### config.mk
export PLATFORM = ihp-sg13g2
export DESIGN_NAME = keypad_pin_entry
export DESIGN_NICKNAME = d
export VERILOG_FILES = /design/src/rtl/keypad_pkg.sv /design/src/rtl/keypad_scanner.sv /design/src/rtl/keypad_pin_entry.sv
export SDC_FILE = /design/constraint.sdc
export NUM_CORES = 1
export LEC_CHECK = 0
export ABC_AREA = 1
export BUFFER_PORTS_ARGS = -buffer_cell sg13g2_buf_1
export CORE_AREA = 18 18 173 161
export DETAILED_ROUTE_END_ITERATION = 16
export DIE_AREA = 0 0 191 179
export SLEW_MARGIN = 25
export SYNTH_ARGS = -nofsm -noshare
export SYNTH_HDL_FRONTEND = slang
export SYNTH_SLANG_ARGS = --single-unit
### constraint.sdc
create_clock -name clk_500Hz -period 1.3 [get_ports clk_500Hz]
set_input_delay 0.065 -clock clk_500Hz [delete_from_list [all_inputs] [get_ports clk_500Hz]]
set_output_delay 0.065 -clock clk_500Hz [all_outputs]
set_load 0.01 [all_outputs]
### src/rtl/keypad_pkg.sv
// keypad_pkg: key/display codes, scan FSM states and the 4x4 key layout.
// Pure constants; no latency or backpressure.
package keypad_pkg;

  localparam logic [3:0] KEY_CLEAR  = 4'hA;
  localparam logic [3:0] KEY_ENTER  = 4'hB;
  localparam logic [3:0] KEY_DELETE = 4'hC;
  localparam logic [3:0] KEY_NONE   = 4'hF;
  localparam logic [3:0] DISP_BLANK = 4'hF;
  localparam logic [3:0] DISP_MASK  = 4'hE;

  typedef enum logic [1:0] {
    SCAN     = 2'd0,
    DEBOUNCE = 2'd1,
    HELD     = 2'd2,
    RELEASE  = 2'd3
  } scan_state_e;

  // KEYMAP[row][col]; ascending packed ranges put row 0 / col 0 leftmost.
  localparam logic [0:3][0:3][3:0] KEYMAP = {16'h1470, 16'h258F, 16'h369B, 16'hFFAC};

  function automatic logic is_digit(input logic [3:0] code);
    return code <= 4'd9;
  endfunction

endpackage

### src/rtl/keypad_scanner.sv
// keypad_scanner: one-hot-low row scan, press and release debounce, key mapping.
// key_strobe DEBOUNCE_CYCLES+1 cycles after the first stable sample; no backpressure, one strobe per press.
module keypad_scanner
  import keypad_pkg::*;
#(
  parameter int NUM_ROWS        = 4,
  parameter int NUM_COLS        = 4,
  parameter int DEBOUNCE_CYCLES = 20
) (
  input  logic                clk_500Hz,
  input  logic                rst_n,
  input  logic [NUM_COLS-1:0] cols_n,
  output logic [NUM_ROWS-1:0] rows_n,
  output logic [3:0]          key_code,
  output logic                key_strobe
);

  localparam int RW   = (NUM_ROWS > 1) ? $clog2(NUM_ROWS) : 1;
  localparam int CIW  = (NUM_COLS > 1) ? $clog2(NUM_COLS) : 1;
  localparam int CNTW = $clog2(DEBOUNCE_CYCLES + 1);
  localparam logic [CNTW-1:0]     CNT_LAST  = CNTW'(DEBOUNCE_CYCLES - 1);
  localparam logic [RW-1:0]       ROW_LAST  = RW'(NUM_ROWS - 1);
  localparam logic [NUM_COLS-1:0] COLS_IDLE = '1;
  localparam logic [NUM_COLS-1:0] COLS_ONE  = NUM_COLS'(1);

  scan_state_e         state_q, state_d;
  logic [RW-1:0]       row_q, row_d;
  logic [NUM_COLS-1:0] pat_q, pat_d;
  logic [CNTW-1:0]     cnt_q, cnt_d;
  logic [3:0]          key_code_q, key_code_d;
  logic                key_strobe_q, key_strobe_d;

  logic                single_hot;
  logic [CIW-1:0]      col_idx;
  logic [3:0]          map_code;

  always_comb begin
    single_hot = (pat_q != COLS_IDLE) && (((~pat_q) & ((~pat_q) - COLS_ONE)) == '0);
    col_idx    = '0;
    for (int c = 0; c < NUM_COLS; c++) begin
      if (!pat_q[c]) col_idx = CIW'(c);
    end
  end

  generate
    if (NUM_ROWS == 4 && NUM_COLS == 4) begin : g_map4
      assign map_code = KEYMAP[row_q][col_idx];
    end else begin : g_maplin
      int lin;
      always_comb begin
        lin      = int'(row_q) * NUM_COLS + int'(col_idx);
        map_code = (lin > 15) ? KEY_NONE : lin[3:0];
      end
    end
  endgenerate

  always_comb begin
    state_d      = state_q;
    row_d        = row_q;
    pat_d        = pat_q;
    cnt_d        = cnt_q;
    key_code_d   = key_code_q;
    key_strobe_d = 1'b0;
    case (state_q)
      SCAN: begin
        if (cols_n == COLS_IDLE) begin
          row_d = (row_q == ROW_LAST) ? '0 : row_q + 1'b1;
        end else begin
          pat_d   = cols_n;
          cnt_d   = '0;
          state_d = DEBOUNCE;
        end
      end
      DEBOUNCE: begin
        // Multi-column patterns park here at the final count until they change.
        if (cols_n != pat_q) begin
          state_d = SCAN;
        end else if (cnt_q == CNT_LAST) begin
          if (single_hot) begin
            state_d      = HELD;
            key_strobe_d = 1'b1;
            key_code_d   = map_code;
          end
        end else begin
          cnt_d = cnt_q + 1'b1;
        end
      end
      HELD: begin
        if (cols_n == COLS_IDLE) begin
          state_d = RELEASE;
          cnt_d   = '0;
        end
      end
      RELEASE: begin
        if (cols_n != COLS_IDLE) begin
          state_d = HELD;
        end else if (cnt_q == CNT_LAST) begin
          state_d = SCAN;
        end else begin
          cnt_d = cnt_q + 1'b1;
        end
      end
      default: state_d = SCAN;
    endcase
  end

  always_ff @(posedge clk_500Hz or negedge rst_n) begin
    if (!rst_n) begin
      state_q      <= SCAN;
      row_q        <= '0;
      pat_q        <= '1;
      cnt_q        <= '0;
      key_code_q   <= KEY_NONE;
      key_strobe_q <= 1'b0;
    end else begin
      state_q      <= state_d;
      row_q        <= row_d;
      pat_q        <= pat_d;
      cnt_q        <= cnt_d;
      key_code_q   <= key_code_d;
      key_strobe_q <= key_strobe_d;
    end
  end

  assign rows_n     = ~(NUM_ROWS'(1) << row_q);
  assign key_code   = key_code_q;
  assign key_strobe = key_strobe_q;

endmodule

### src/rtl/keypad_pin_entry.sv
// keypad_pin_entry: keypad scanner plus PIN buffer with clear/delete/enter, idle timeout, masked display.
// Entry outputs update one cycle after key_strobe; no backpressure, every accepted key is processed.
module keypad_pin_entry
  import keypad_pkg::*;
#(
  parameter int NUM_ROWS        = 4,
  parameter int NUM_COLS        = 4,
  parameter int PIN_DIGITS      = 4,
  parameter int DEBOUNCE_CYCLES = 20,
  parameter int IDLE_TIMEOUT    = 2500
) (
  input  logic                            clk_500Hz,
  input  logic                            rst_n,
  input  logic [NUM_COLS-1:0]             cols_n,
  input  logic                            mask_en,
  output logic [NUM_ROWS-1:0]             rows_n,
  output logic [3:0]                      key_code,
  output logic                            key_strobe,
  output logic [$clog2(PIN_DIGITS+1)-1:0] digit_count,
  output logic [4*PIN_DIGITS-1:0]         pin_disp,
  output logic [4*PIN_DIGITS-1:0]         pin_value,
  output logic                            pin_valid,
  output logic                            entry_error,
  output logic                            entry_timeout
);

  localparam int CW = $clog2(PIN_DIGITS + 1);
  localparam int TW = (IDLE_TIMEOUT > 0) ? $clog2(IDLE_TIMEOUT + 1) : 1;
  localparam logic [CW-1:0] COUNT_FULL = CW'(PIN_DIGITS);
  localparam logic [TW-1:0] IDLE_LAST  = TW'(IDLE_TIMEOUT - 1);

  logic [PIN_DIGITS-1:0][3:0] digits_q, digits_d;
  logic [CW-1:0]              count_q, count_d;
  logic [TW-1:0]              idle_q, idle_d;
  logic [4*PIN_DIGITS-1:0]    pin_value_q, pin_value_d;
  logic                       pin_valid_q, pin_valid_d;
  logic                       error_q, error_d;
  logic                       timeout_q, timeout_d;
  logic [4*PIN_DIGITS-1:0]    pin_packed;
  logic [4*PIN_DIGITS-1:0]    disp;

  keypad_scanner #(
    .NUM_ROWS        (NUM_ROWS),
    .NUM_COLS        (NUM_COLS),
    .DEBOUNCE_CYCLES (DEBOUNCE_CYCLES)
  ) u_scanner (
    .clk_500Hz  (clk_500Hz),
    .rst_n      (rst_n),
    .cols_n     (cols_n),
    .rows_n     (rows_n),
    .key_code   (key_code),
    .key_strobe (key_strobe)
  );

  // First digit entered lands in the most significant nibble of the PIN.
  always_comb begin
    pin_packed = '0;
    disp       = '0;
    for (int i = 0; i < PIN_DIGITS; i++) begin
      pin_packed[4*(PIN_DIGITS-1-i) +: 4] = digits_q[i];
      disp[4*i +: 4] = (CW'(i) < count_q) ? (mask_en ? DISP_MASK : digits_q[i]) : DISP_BLANK;
    end
  end

  always_comb begin
    digits_d    = digits_q;
    count_d     = count_q;
    idle_d      = idle_q;
    pin_value_d = pin_value_q;
    pin_valid_d = 1'b0;
    error_d     = 1'b0;
    timeout_d   = 1'b0;
    if (key_strobe) begin
      idle_d = '0;
      if (is_digit(key_code)) begin
        if (count_q < COUNT_FULL) begin
          for (int i = 0; i < PIN_DIGITS; i++) begin
            if (CW'(i) == count_q) digits_d[i] = key_code;
          end
          count_d = count_q + 1'b1;
        end else begin
          error_d = 1'b1;
        end
      end else begin
        case (key_code)
          KEY_CLEAR:  count_d = '0;
          KEY_DELETE: if (count_q != '0) count_d = count_q - 1'b1;
          KEY_ENTER: begin
            if (count_q == COUNT_FULL) begin
              pin_value_d = pin_packed;
              pin_valid_d = 1'b1;
              count_d     = '0;
            end else begin
              error_d = 1'b1;
            end
          end
          default: error_d = 1'b1;
        endcase
      end
    end else if (IDLE_TIMEOUT != 0 && count_q != '0) begin
      if (idle_q == IDLE_LAST) begin
        count_d   = '0;
        timeout_d = 1'b1;
        idle_d    = '0;
      end else begin
        idle_d = idle_q + 1'b1;
      end
    end
  end

  always_ff @(posedge clk_500Hz or negedge rst_n) begin
    if (!rst_n) begin
      digits_q    <= '0;
      count_q     <= '0;
      idle_q      <= '0;
      pin_value_q <= '0;
      pin_valid_q <= 1'b0;
      error_q     <= 1'b0;
      timeout_q   <= 1'b0;
    end else begin
      digits_q    <= digits_d;
      count_q     <= count_d;
      idle_q      <= idle_d;
      pin_value_q <= pin_value_d;
      pin_valid_q <= pin_valid_d;
      error_q     <= error_d;
      timeout_q   <= timeout_d;
    end
  end

  assign digit_count   = count_q;
  assign pin_disp      = disp;
  assign pin_value     = pin_value_q;
  assign pin_valid     = pin_valid_q;
  assign entry_error   = error_q;
  assign entry_timeout = timeout_q;

endmodule

==> metrics.yaml, run 1 <==
reg2reg_slack_ps: 150
area_growth_pct: 21.9
crit_slowest_cell: "dfrbpq_1"
num_antenna_cells: 0
drv_fanout: 1
path_clk_slew_ps: 30
synth_area_leaders: "dfrbpq_1 52%, nand2_1 11%, o21ai_1 7.5%"
final_core_util_pct: 36.0
violations: "max-fanout violations"
synthCells: 432
fin_skew_ps: 11.1
cts-root-buf: "buf_8"
worst_slew_pin_slew_ps: 248
rsz0062_at_grt: "false"
power_density_mw_per_mm2: 839
max_freq_mhz: 845
clock_path_buffers: 2
crit_buf_inv: 2
worstRegToRegCells: 7
layout.nets: 536
timing.rr.start: "u_scanner.pat_q[1]"
setup_viol: 0
critPathTopFamily: "buffers and inverters"
initial_core_util_pct: 29.5
antenna_found_initial: 0
yosysTopAreaCell: "dfrbpq_1"
critPathMaxFanout: 7
overflow: 0
yosys.area.top_type_share_pct: 52.2
dieArea_mm2: 0.0342
drive_above_1_share_pct: 9.83
grt_max_degree: 17
max_slew_margin_pct: 90.1
synth_ff_type: "dfrbpq_1"
irDropWorstVdd_uv: 8940
period_share_pct: 91.0
cp.arrival_ps: 1120
syn_area_mm2: 0.00639
hold_path_class: "input pin to async pin"
regArea_mm2: 0.00333
status: "finished with violations"
cts.sinks: 68
crit_chain: "buf_1 -> nand2_1 -> a21oi_2 -> nand2_1 -> buf_1"
fin_cells: 539
drt-wirelength-per-cell_um: 22.9
vias: 3144
pin_count: 54
synth.avg_cell_area_um2: 14.8
taps: 0
finalSetupTns_ps: 0
rows: 37
drtIter0Drc: 197
yosys.cell_types.count: 29
ant_nets: 0
synth-seq-cells: 68
slew_viol_final: 0
slowest_delay_ps: 180
wirelength_um: 12300
end_kind: "output pin"
post-route-min-period_ps: 1180
cts_tree: "done"
coreArea_mm2: 0.0216
timing.final.hold_violations: 0
cp-start-kind: "flip-flop"
synth.net_count: 439
htreeDepth: 4
ys_warn_count: 1
yosysSeqAreaShare_pct: 52.2
p_leak_uw: 0.913
clock_latency_ps: 290
die_h_um: 179
grtUsageTotal_pct: 5.14
grt_pass1_vias: 3192
die_w_um: 191
multi_input_area_mm2: 0.00261
grt_pass1_wl_um: 20200
timing.max_cap.violations: 0
drc: 0
cts_buffers: 17
cp.required_ps: 1240
crit_type: "flip-flop to output pin"
dp_hpwl_um: 9560
vias_per_cell: 5.83
n_fill_cell: 1364
place_inst: 504
first_pass_iters: 4
r2r_end: "u_scanner.key_code[3]"
port_buffers: 53
gp_congestion: 0.470
[timing repair]
action / in CTS / in global routing
resized for setup: 0 / 2
hold buffers: 4 / 0
endpoints found under the setup margin: 0 / 7
endpoints found under the hold margin: 4 / 0
setup buffers: 0 / 2
[cell families (layout without fill, tap and decap cells)]
logic type	Yosys count	count (layout)	synth area share, %
DFF	68	68	52.2
buffers and inverters	66	173	7.05
AOI/OAI and AO/OA	73	73	10.5
muxes	1	1	0.284
xor gates and xnor gates	8	8	1.82
and+or+nand+nor	216	216	28.2
[cell usage in the layout (no fill, tap or decap), drive strengths merged]
master,instances
a21o,1
a21oi,18
a22oi,1
and2,1
and3,2
buf,101
dfrbpq,68
dlygate4sd3,4
inv,68
mux2,1
nand2,112
nand2b,2
nand3,29
nand3b,1
nand4,4
nor2,41
nor2b,6
nor3,14
nor4,2
o21ai,53
or2,2
xnor2,6
xor2,2
[per-stage QoR]
stage	power (uW)	setup WS [ps]	hold slack, ps	area, um^2
2_1_floorplan	3680	348	147	6390
3_3_place_gp	3880	191	267	6870
3_5_place_dp	3910	171	281	6870
4_1_cts	6590	24.4	170	7750
5_1_grt	6800	0.406	185	7790
6_report	6530	117	151	7790
[worst max path at each step]
stage | depth (start not counted) | startpoint | slack (ps) | to
2_1_floorplan | 8 | digit_count[0] | 350 | digit_count[1]
3_3_place_gp | 7 | u_scanner.pat_q[1] | 190 | u_scanner.key_code[3]
3_5_place_dp | 7 | u_scanner.pat_q[1] | 170 | u_scanner.key_code[3]
4_1_cts | 5 | digit_count[0] | 20 | pin_disp[10]
5_1_grt | 5 | digit_count[0] | 0.4 | pin_disp[10]
6_report | 5 | digit_count[0] | 120 | pin_disp[10]
[layer usage]
metal,vias to the layer above,routed length (um),track usage [%]
Metal5,-,0,0
Metal1,1649,-,-
Metal3,57,5710,8.13
Metal4,0,256,0
Metal2,1438,6380,13.0
[state kept, by name (all words and copies together), names as in the netlist]
| signal | flops |
|---|---|
| idle_q | 12 |
| u_scanner.row_q | 2 |
| digits_q | 16 |
| u_scanner.key_code | 4 |
| u_scanner.key_strobe | 1 |
| digit_count | 3 |
| entry_error | 1 |
| u_scanner.pat_q | 4 |
| u_scanner.state_q | 2 |
| entry_timeout | 1 |
| pin_value | 16 |
| u_scanner.cnt_q | 5 |
| pin_valid | 1 |
[where the power goes]
part	total, uW	internal (uW)	switching, uW
clock network	2640	1870	772
registers	3170	3040	123
logic	728	257	471
[cell usage after synthesis (3+ instances only)]
master and number:
inv_1 49, inv_2 7, xnor2_1 6, o21ai_1 53, nor2b_1 6, a21oi_1 17
buf_8 3, buf_2 6, nand2_1 100, nor3_2 3, nor3_1 11, dfrbpq_1 68
nand2_2 12, nand3_1 29, nor2_2 8, nor2_1 33, nand4_1 4
[final cells by class]
type	instances	area share [%]
clock buffer	17	9.62
inverter	56	4.08
clock inverter	12	0.839
sequential	68	42.8
multi-input combinational	298	33.5
timing repair buffer	88	9.14
No activity file was read; power rests on OpenSTA's default activity.
==> inputs of run 2 (changes only) <==
==> constraint.sdc (replaced) <==
create_clock -name clk_500Hz -period 1.4 [get_ports clk_500Hz]
set_input_delay 0.07 -clock clk_500Hz [delete_from_list [all_inputs] [get_ports clk_500Hz]]
set_output_delay 0.07 -clock clk_500Hz [all_outputs]
set_load 0.1 [all_outputs]
==> run 2 against run 1 <==
Compared with the run above:
- the flow still finishes with violations (max-fanout violations)
- worst setup slack got worse by 13 ps
- flip-flop and latch count unchanged
- via count decreased by 0.48%
- core utilization about the same
- critical path type unchanged
- highest routed layer unchanged
==> metrics.yaml, run 2 (same netlist as run 1, synthesis figures left out) <==
cp-start-kind: "flip-flop"
first_pass_iters: 4  # unchanged
initial_core_util_pct: 29.5  # unchanged
worstSetupStartpoint: "digit_count[1]"
die_w_um: 191  # unchanged
final_cell_mix: "100 x nand2_1, 71 x buf_1, 65 x dfrbpq_1"
irDropWorstVdd_uv: 10800  # +21%
critPathMaxFanout: 8  # +1
drtIter0Drc: 146  # -26%
worst_path_most_repeated_cell: "nand2_1"
critPathTopFamily: "flip-flops"
die_h_um: 179  # unchanged
swShare_pct: 22.8  # +1.9 points
crit_chain: "nand2_1 -> a21oi_1 -> nand2_1 -> buf_2"
layout.nets: 532  # -0.75%
p_clk_share_pct: 39.4  # -1.0 points
p_int_uw: 4820  # -6.7%
slew_viol_final: 0  # unchanged
wirelength_um: 12100  # -1.7%
dp_hpwl_um: 9190  # -3.8%
timing.rr.start: "u_scanner.key_code[1]"
switching_power_uw: 1430  # +4.5%
n_fill_cell: 1374  # +0.73%
crit_buf_inv: 1  # -1
num_antenna_cells: 0  # unchanged
cts_buffers: 17  # unchanged
final_common_cell: "nand2_1"
rsz0062_at_grt: "false"
dr_wl_metal3_um: 5730  # +0.26%
antenna_found_initial: 0  # unchanged
grt_pass1_vias: 3138  # -1.7%
drc: 0  # unchanged
rows: 37  # unchanged
status: "finished with violations"
grtUsageTotal_pct: 4.98  # -0.16 points
crit_slowest_cell: "dfrbpq_2"
multi_input_area_mm2: 0.00261  # -0.21%
cts.sinks: 68  # unchanged
gp_congestion: 0.449  # -4.6%
cp.arrival_ps: 1230  # +110 ps
overflow: 0  # unchanged
cts_setup_buffers: 0  # unchanged
path_clk_slew_ps: 30  # about the same
drt-wirelength-per-cell_um: 22.6  # -1.6%
highest_layer: "Metal4"
post-route-min-period_ps: 1300
cts-root-buf: "buf_8"
dieArea_mm2: 0.0342  # unchanged
power_density_mw_per_mm2: 802  # -4.4%
grt_pass1_wl_um: 19600  # -3.2%
crit_type: "flip-flop to output pin"
area_growth_pct: 22.0  # about the same
clock_latency_ps: 290  # about the same
drv_fanout: 1  # unchanged
setup_viol: 0  # unchanged
timing.max_cap.violations: 0  # unchanged
wl_metal4_um: 255  # -0.39%
ant_nets: 0  # unchanged
drive_above_1_share_pct: 11.7  # +1.9 points
vias: 3129  # -0.48%
timing.final.hold_violations: 0  # unchanged
worst_slew_pin_slew_ps: 438  # +190 ps
grt_max_degree: 17  # unchanged
hold_path_class: "input pin to async pin"
vias_per_cell: 5.82  # -0.29%
taps: 0  # unchanged
seqPwrFrac_pct: 47.0  # -1.5 points
pin_count: 54  # unchanged
cts_tree: "done"
port_buffers: 53  # unchanged
p_comb_share_pct: 13.5  # +2.4 points
coreArea_mm2: 0.0216  # unchanged
drt-metal2-wl_um: 6150  # -3.6%
slowest_delay_ps: 260  # +80 ps
final_core_util_pct: 36.0  # about the same
end_kind: "output pin"
p_leak_uw: 0.910  # -0.31%
fin_skew_ps: 5.38  # -5.76 ps
clock_path_buffers: 2  # unchanged
max_slew_margin_pct: 82.5  # -7.6 points
htreeDepth: 4  # unchanged
violations: "max-fanout violations"
cp.required_ps: 1330  # +90 ps
holdWs_ps: 156  # +5.02 ps
regArea_mm2: 0.00334  # +0.16%
period_share_pct: 92.6
max_freq_mhz: 771
[run 2: power by group through the flow]
stage | Clock [uW] | Combinational [uW] | Sequential, uW
after floorplan | 0 | 653 | 2940
after global routing | 2600 | 939 | 2960
after global placement | 0 | 805 | 2960
final | 2470 | 846 | 2940
after detailed placement | 0 | 831 | 2960
after CTS | 2500 | 845 | 2940
[run 2: final timing paths]
kind | endpoint | slack (ps) | depth (start not counted)
setup / recovery | pin_disp[9] | 100 | 4
hold / removal | idle_q[4] | 160 | 1
min in group clk_500Hz | digits_q[10] | 290 | 2
max in group asynchronous | digits_q[12] | 810 | 3
setup reg to reg | digits_q[5] | 190 | 4
hold reg to reg | digits_q[10] | 290 | 2
[run 2: per-layer routing]
layer	track usage, %	vias up
Metal1	-	1643
Metal3	8.16	63
Metal5	0	-
Metal2	12.2	1423
Metal4	0.0400	0
[run 2: metrics by stage]
stage | cells | worst slack [ps] | setup TNS [ps] | area (um^2) | power [uW]
3_3_place_gp | 502 | 303 | 0 | 6860 | 3760
6_report | 538 | 104 | 0 | 7790 | 6250
4_1_cts | 538 | 7.81 | 0 | 7770 | 6290
5_1_grt | 538 | 2.38 | 0 | 7790 | 6490
2_1_floorplan | 432 | -17.4 | -29.7 | 6410 | 3590
3_5_place_dp | 502 | 265 | 0 | 6860 | 3790
[run 2: area by class of cell]
class / instances / area share [%]
timing repair buffer: 84 / 8.92
clock inverter: 12 / 0.838
inverter: 56 / 4.08
multi-input combinational: 298 / 33.4
clock buffer: 20 / 9.90
sequential: 68 / 42.8
[run 2: repair_timing]
action,CTS,global route
pin swaps,0,0
gates resized for setup,1,6
endpoints found under the setup margin,1,6
hold endpoints to repair,4,0
hold buffers,4,0
==> inputs of run 3 (changes only) <==
- PLACE_DENSITY: default -> 0.52
==> run 3 against run 2 <==
Compared with the run above:
- the flow still finishes with violations (max-fanout violations)
- design area grew 0.44%
- flip-flop and latch count is the same
- core utilization grew 0.16 points
- critical path depth is the same
- register-to-register slack gained 50 ps
- sequential power is essentially flat
- total power grew 0.23%
- worst hold slack lost 24 ps
- largest cell class unchanged
- highest routed layer unchanged
==> metrics.yaml, run 3 (same netlist as run 1, synthesis figures left out) <==
pin_count: 54  # unchanged
timing.rr.start: "u_scanner.pat_q[1]"
vias: 3053  # -2.4%
cts.sinks: 68  # unchanged
slowest_delay_ps: 240  # -20 ps
drt-metal2-wl_um: 5950  # -3.3%
worst_slew_pin_slew_ps: 459  # +21.1 ps
cts-root-buf: "buf_8"
dr_wl_metal3_um: 6180  # +7.9%
dieArea_mm2: 0.0342  # unchanged
timing.final.hold_violations: 0  # unchanged
layout.nets: 536  # +0.75%
final_core_util_pct: 36.2  # +0.16 points
post-route-min-period_ps: 1250  # -42.3 ps
grtUsageTotal_pct: 5.10  # +0.12 points
port_buffers: 53  # unchanged
multi_input_area_mm2: 0.00261  # unchanged
swShare_pct: 22.9  # +0.088 points
period_share_pct: 89.6  # -3.0 points
cts_tree: "done"
clock_latency_ps: 300  # about the same
drt-wirelength-per-cell_um: 22.5  # about the same
n_fill_cell: 1424  # +3.6%
wl_metal4_um: 92  # -64%
p_leak_uw: 0.895  # -1.7%
max_freq_mhz: 797  # +3.4%
initial_core_util_pct: 29.5  # unchanged
worstRegToRegCells: 7  # +3
hold_path_class: "input pin to async pin"
drv_fanout: 1  # unchanged
cp-start-kind: "flip-flop"
crit_end: "pin_disp[9]"
first_pass_iters: 4  # unchanged
crit_buf_inv: 1  # unchanged
grt_pass1_vias: 3191  # +1.7%
crit_chain: "nand2_1 -> a21oi_1 -> nand2_1 -> buf_2"
cp.required_ps: 1330  # about the same
setup_viol: 0  # unchanged
critPathTopFamily: "simple AND/OR/NAND/NOR gates"
cts_setup_buffers: 0  # unchanged
p_comb_share_pct: 13.4  # about the same
crit_slowest_cell: "dfrbpq_2"
regArea_mm2: 0.00334  # unchanged
slew_viol_final: 0  # unchanged
path_depth: 4  # unchanged
cts_buffers: 17  # unchanged
dp_hpwl_um: 9530  # +3.7%
violations: "max-fanout violations"
rows: 37  # unchanged
irDropWorstVdd_uv: 21700  # +100%
gp_congestion: 0.465  # +3.6%
die_w_um: 191  # unchanged
worstSetupStartpoint: "digit_count[1]"
critPathMaxFanout: 8  # unchanged
dp_slack_ps: 265  # -0.311 ps
r2r_end: "u_scanner.key_code[2]"
timing.max_cap.violations: 0  # unchanged
p_clk_share_pct: 39.6  # +0.2 points
end_kind: "output pin"
ant_nets: 0  # unchanged
area_growth_pct: 22.5
worst_path_most_repeated_cell: "nand2_1"
overflow: 0  # unchanged
path_clk_slew_ps: 30  # about the same
vias_per_cell: 5.63  # -3.1%
status: "finished with violations"
seqPwrFrac_pct: 46.9  # about the same
num_antenna_cells: 0  # unchanged
power_density_mw_per_mm2: 800  # -0.21%
max_slew_margin_pct: 81.7  # -0.84 points
taps: 0  # unchanged
reg2reg_slack_ps: 240  # +50 ps
htreeDepth: 4  # unchanged
fin_ws_ps: 146  # +42.3 ps
drtIter0Drc: 136  # -6.8%
grt_pass1_wl_um: 20000  # +2.0%
rsz0062_at_grt: "false"
final_common_cell: "nand2_1"
drc: 0  # unchanged
wirelength_um: 12200  # +0.74%
cp.arrival_ps: 1180  # -50 ps
holdWs_ps: 132  # -24.5 ps
fin_skew_ps: 13.5  # +8.14 ps
place_inst: 506  # +0.80%
fin_cells: 542  # +0.74%
highest_layer: "Metal4"
final_cell_mix: "100 x nand2_1, 73 x buf_1, 65 x dfrbpq_1"
switching_power_uw: 1440  # +0.62%
clock_path_buffers: 2  # unchanged
coreArea_mm2: 0.0216  # unchanged
die_h_um: 179  # unchanged
grt_max_degree: 17  # unchanged
crit_type: "flip-flop to output pin"
p_int_uw: 4830  # +0.12%
drive_above_1_share_pct: 12.0  # +0.28 points
antenna_found_initial: 0  # unchanged
run 3: cell count changes in the layout (fill, tap and decap cells not counted):
cell,before,now
buf_1,71,73
buf_4,5,0
buf_8,1,3
buf_2,7,12
run 3: repair_timing:
action | in CTS | in global routing
hold buffers | 4 | 0
hold endpoints to repair | 4 | 0
endpoints found under the setup margin | 0 | 3
resized for setup | 0 | 3
run 3: stage by stage:
stage / total power (uW) / cell area [um^2] / setup TNS, ps
after detailed placement: 3800 / 6920 / 0
after floorplan: 3590 / 6410 / -29.7
after CTS: 6310 / 7820 / 0
after global placement: 3780 / 6920 / 0
after global routing: 6540 / 7830 / 0
final: 6260 / 7830 / 0
run 3: per-layer routing:
| metal | vias to the layer above | global-route usage (%) |
|---|---|---|
| Metal1 | 1659 | - |
| Metal2 | 1367 | 11.9 |
| Metal3 | 27 | 8.87 |
| Metal4 | 0 | 0 |
| Metal5 | - | 0 |
run 3: how the worst min path moves through the flow:
stage / start / endpoint / slack [ps] / cells past startpoint
after global placement: cols_n[0] / u_scanner.pat_q[0] / 280 / 2
after detailed placement: cols_n[2] / u_scanner.pat_q[2] / 280 / 2
after CTS: rst_n / idle_q[8] / 150 / 1
after global routing: rst_n / idle_q[8] / 140 / 1
final: rst_n / idle_q[8] / 130 / 1
after floorplan: cols_n[0] / u_scanner.pat_q[0] / 150 / 1
run 3: power groups by stage:
stage                     logic (uW)  registers [uW]  clock network, uW
final                            841            2940               2480
after global routing             948            2960               2630
after floorplan                  653            2940                  0
after global placement           820            2960                  0
after CTS                        839            2940               2520
after detailed placement         832            2970                  0
run 3: layout make-up:
class | count | area share (%)
Clock inverter | 12 | 0.835
Clock buffer | 20 | 9.85
Sequential cell | 68 | 42.6
Multi-Input combinational cell | 298 | 33.3
Timing Repair Buffer | 88 | 9.32
Inverter | 56 | 4.06
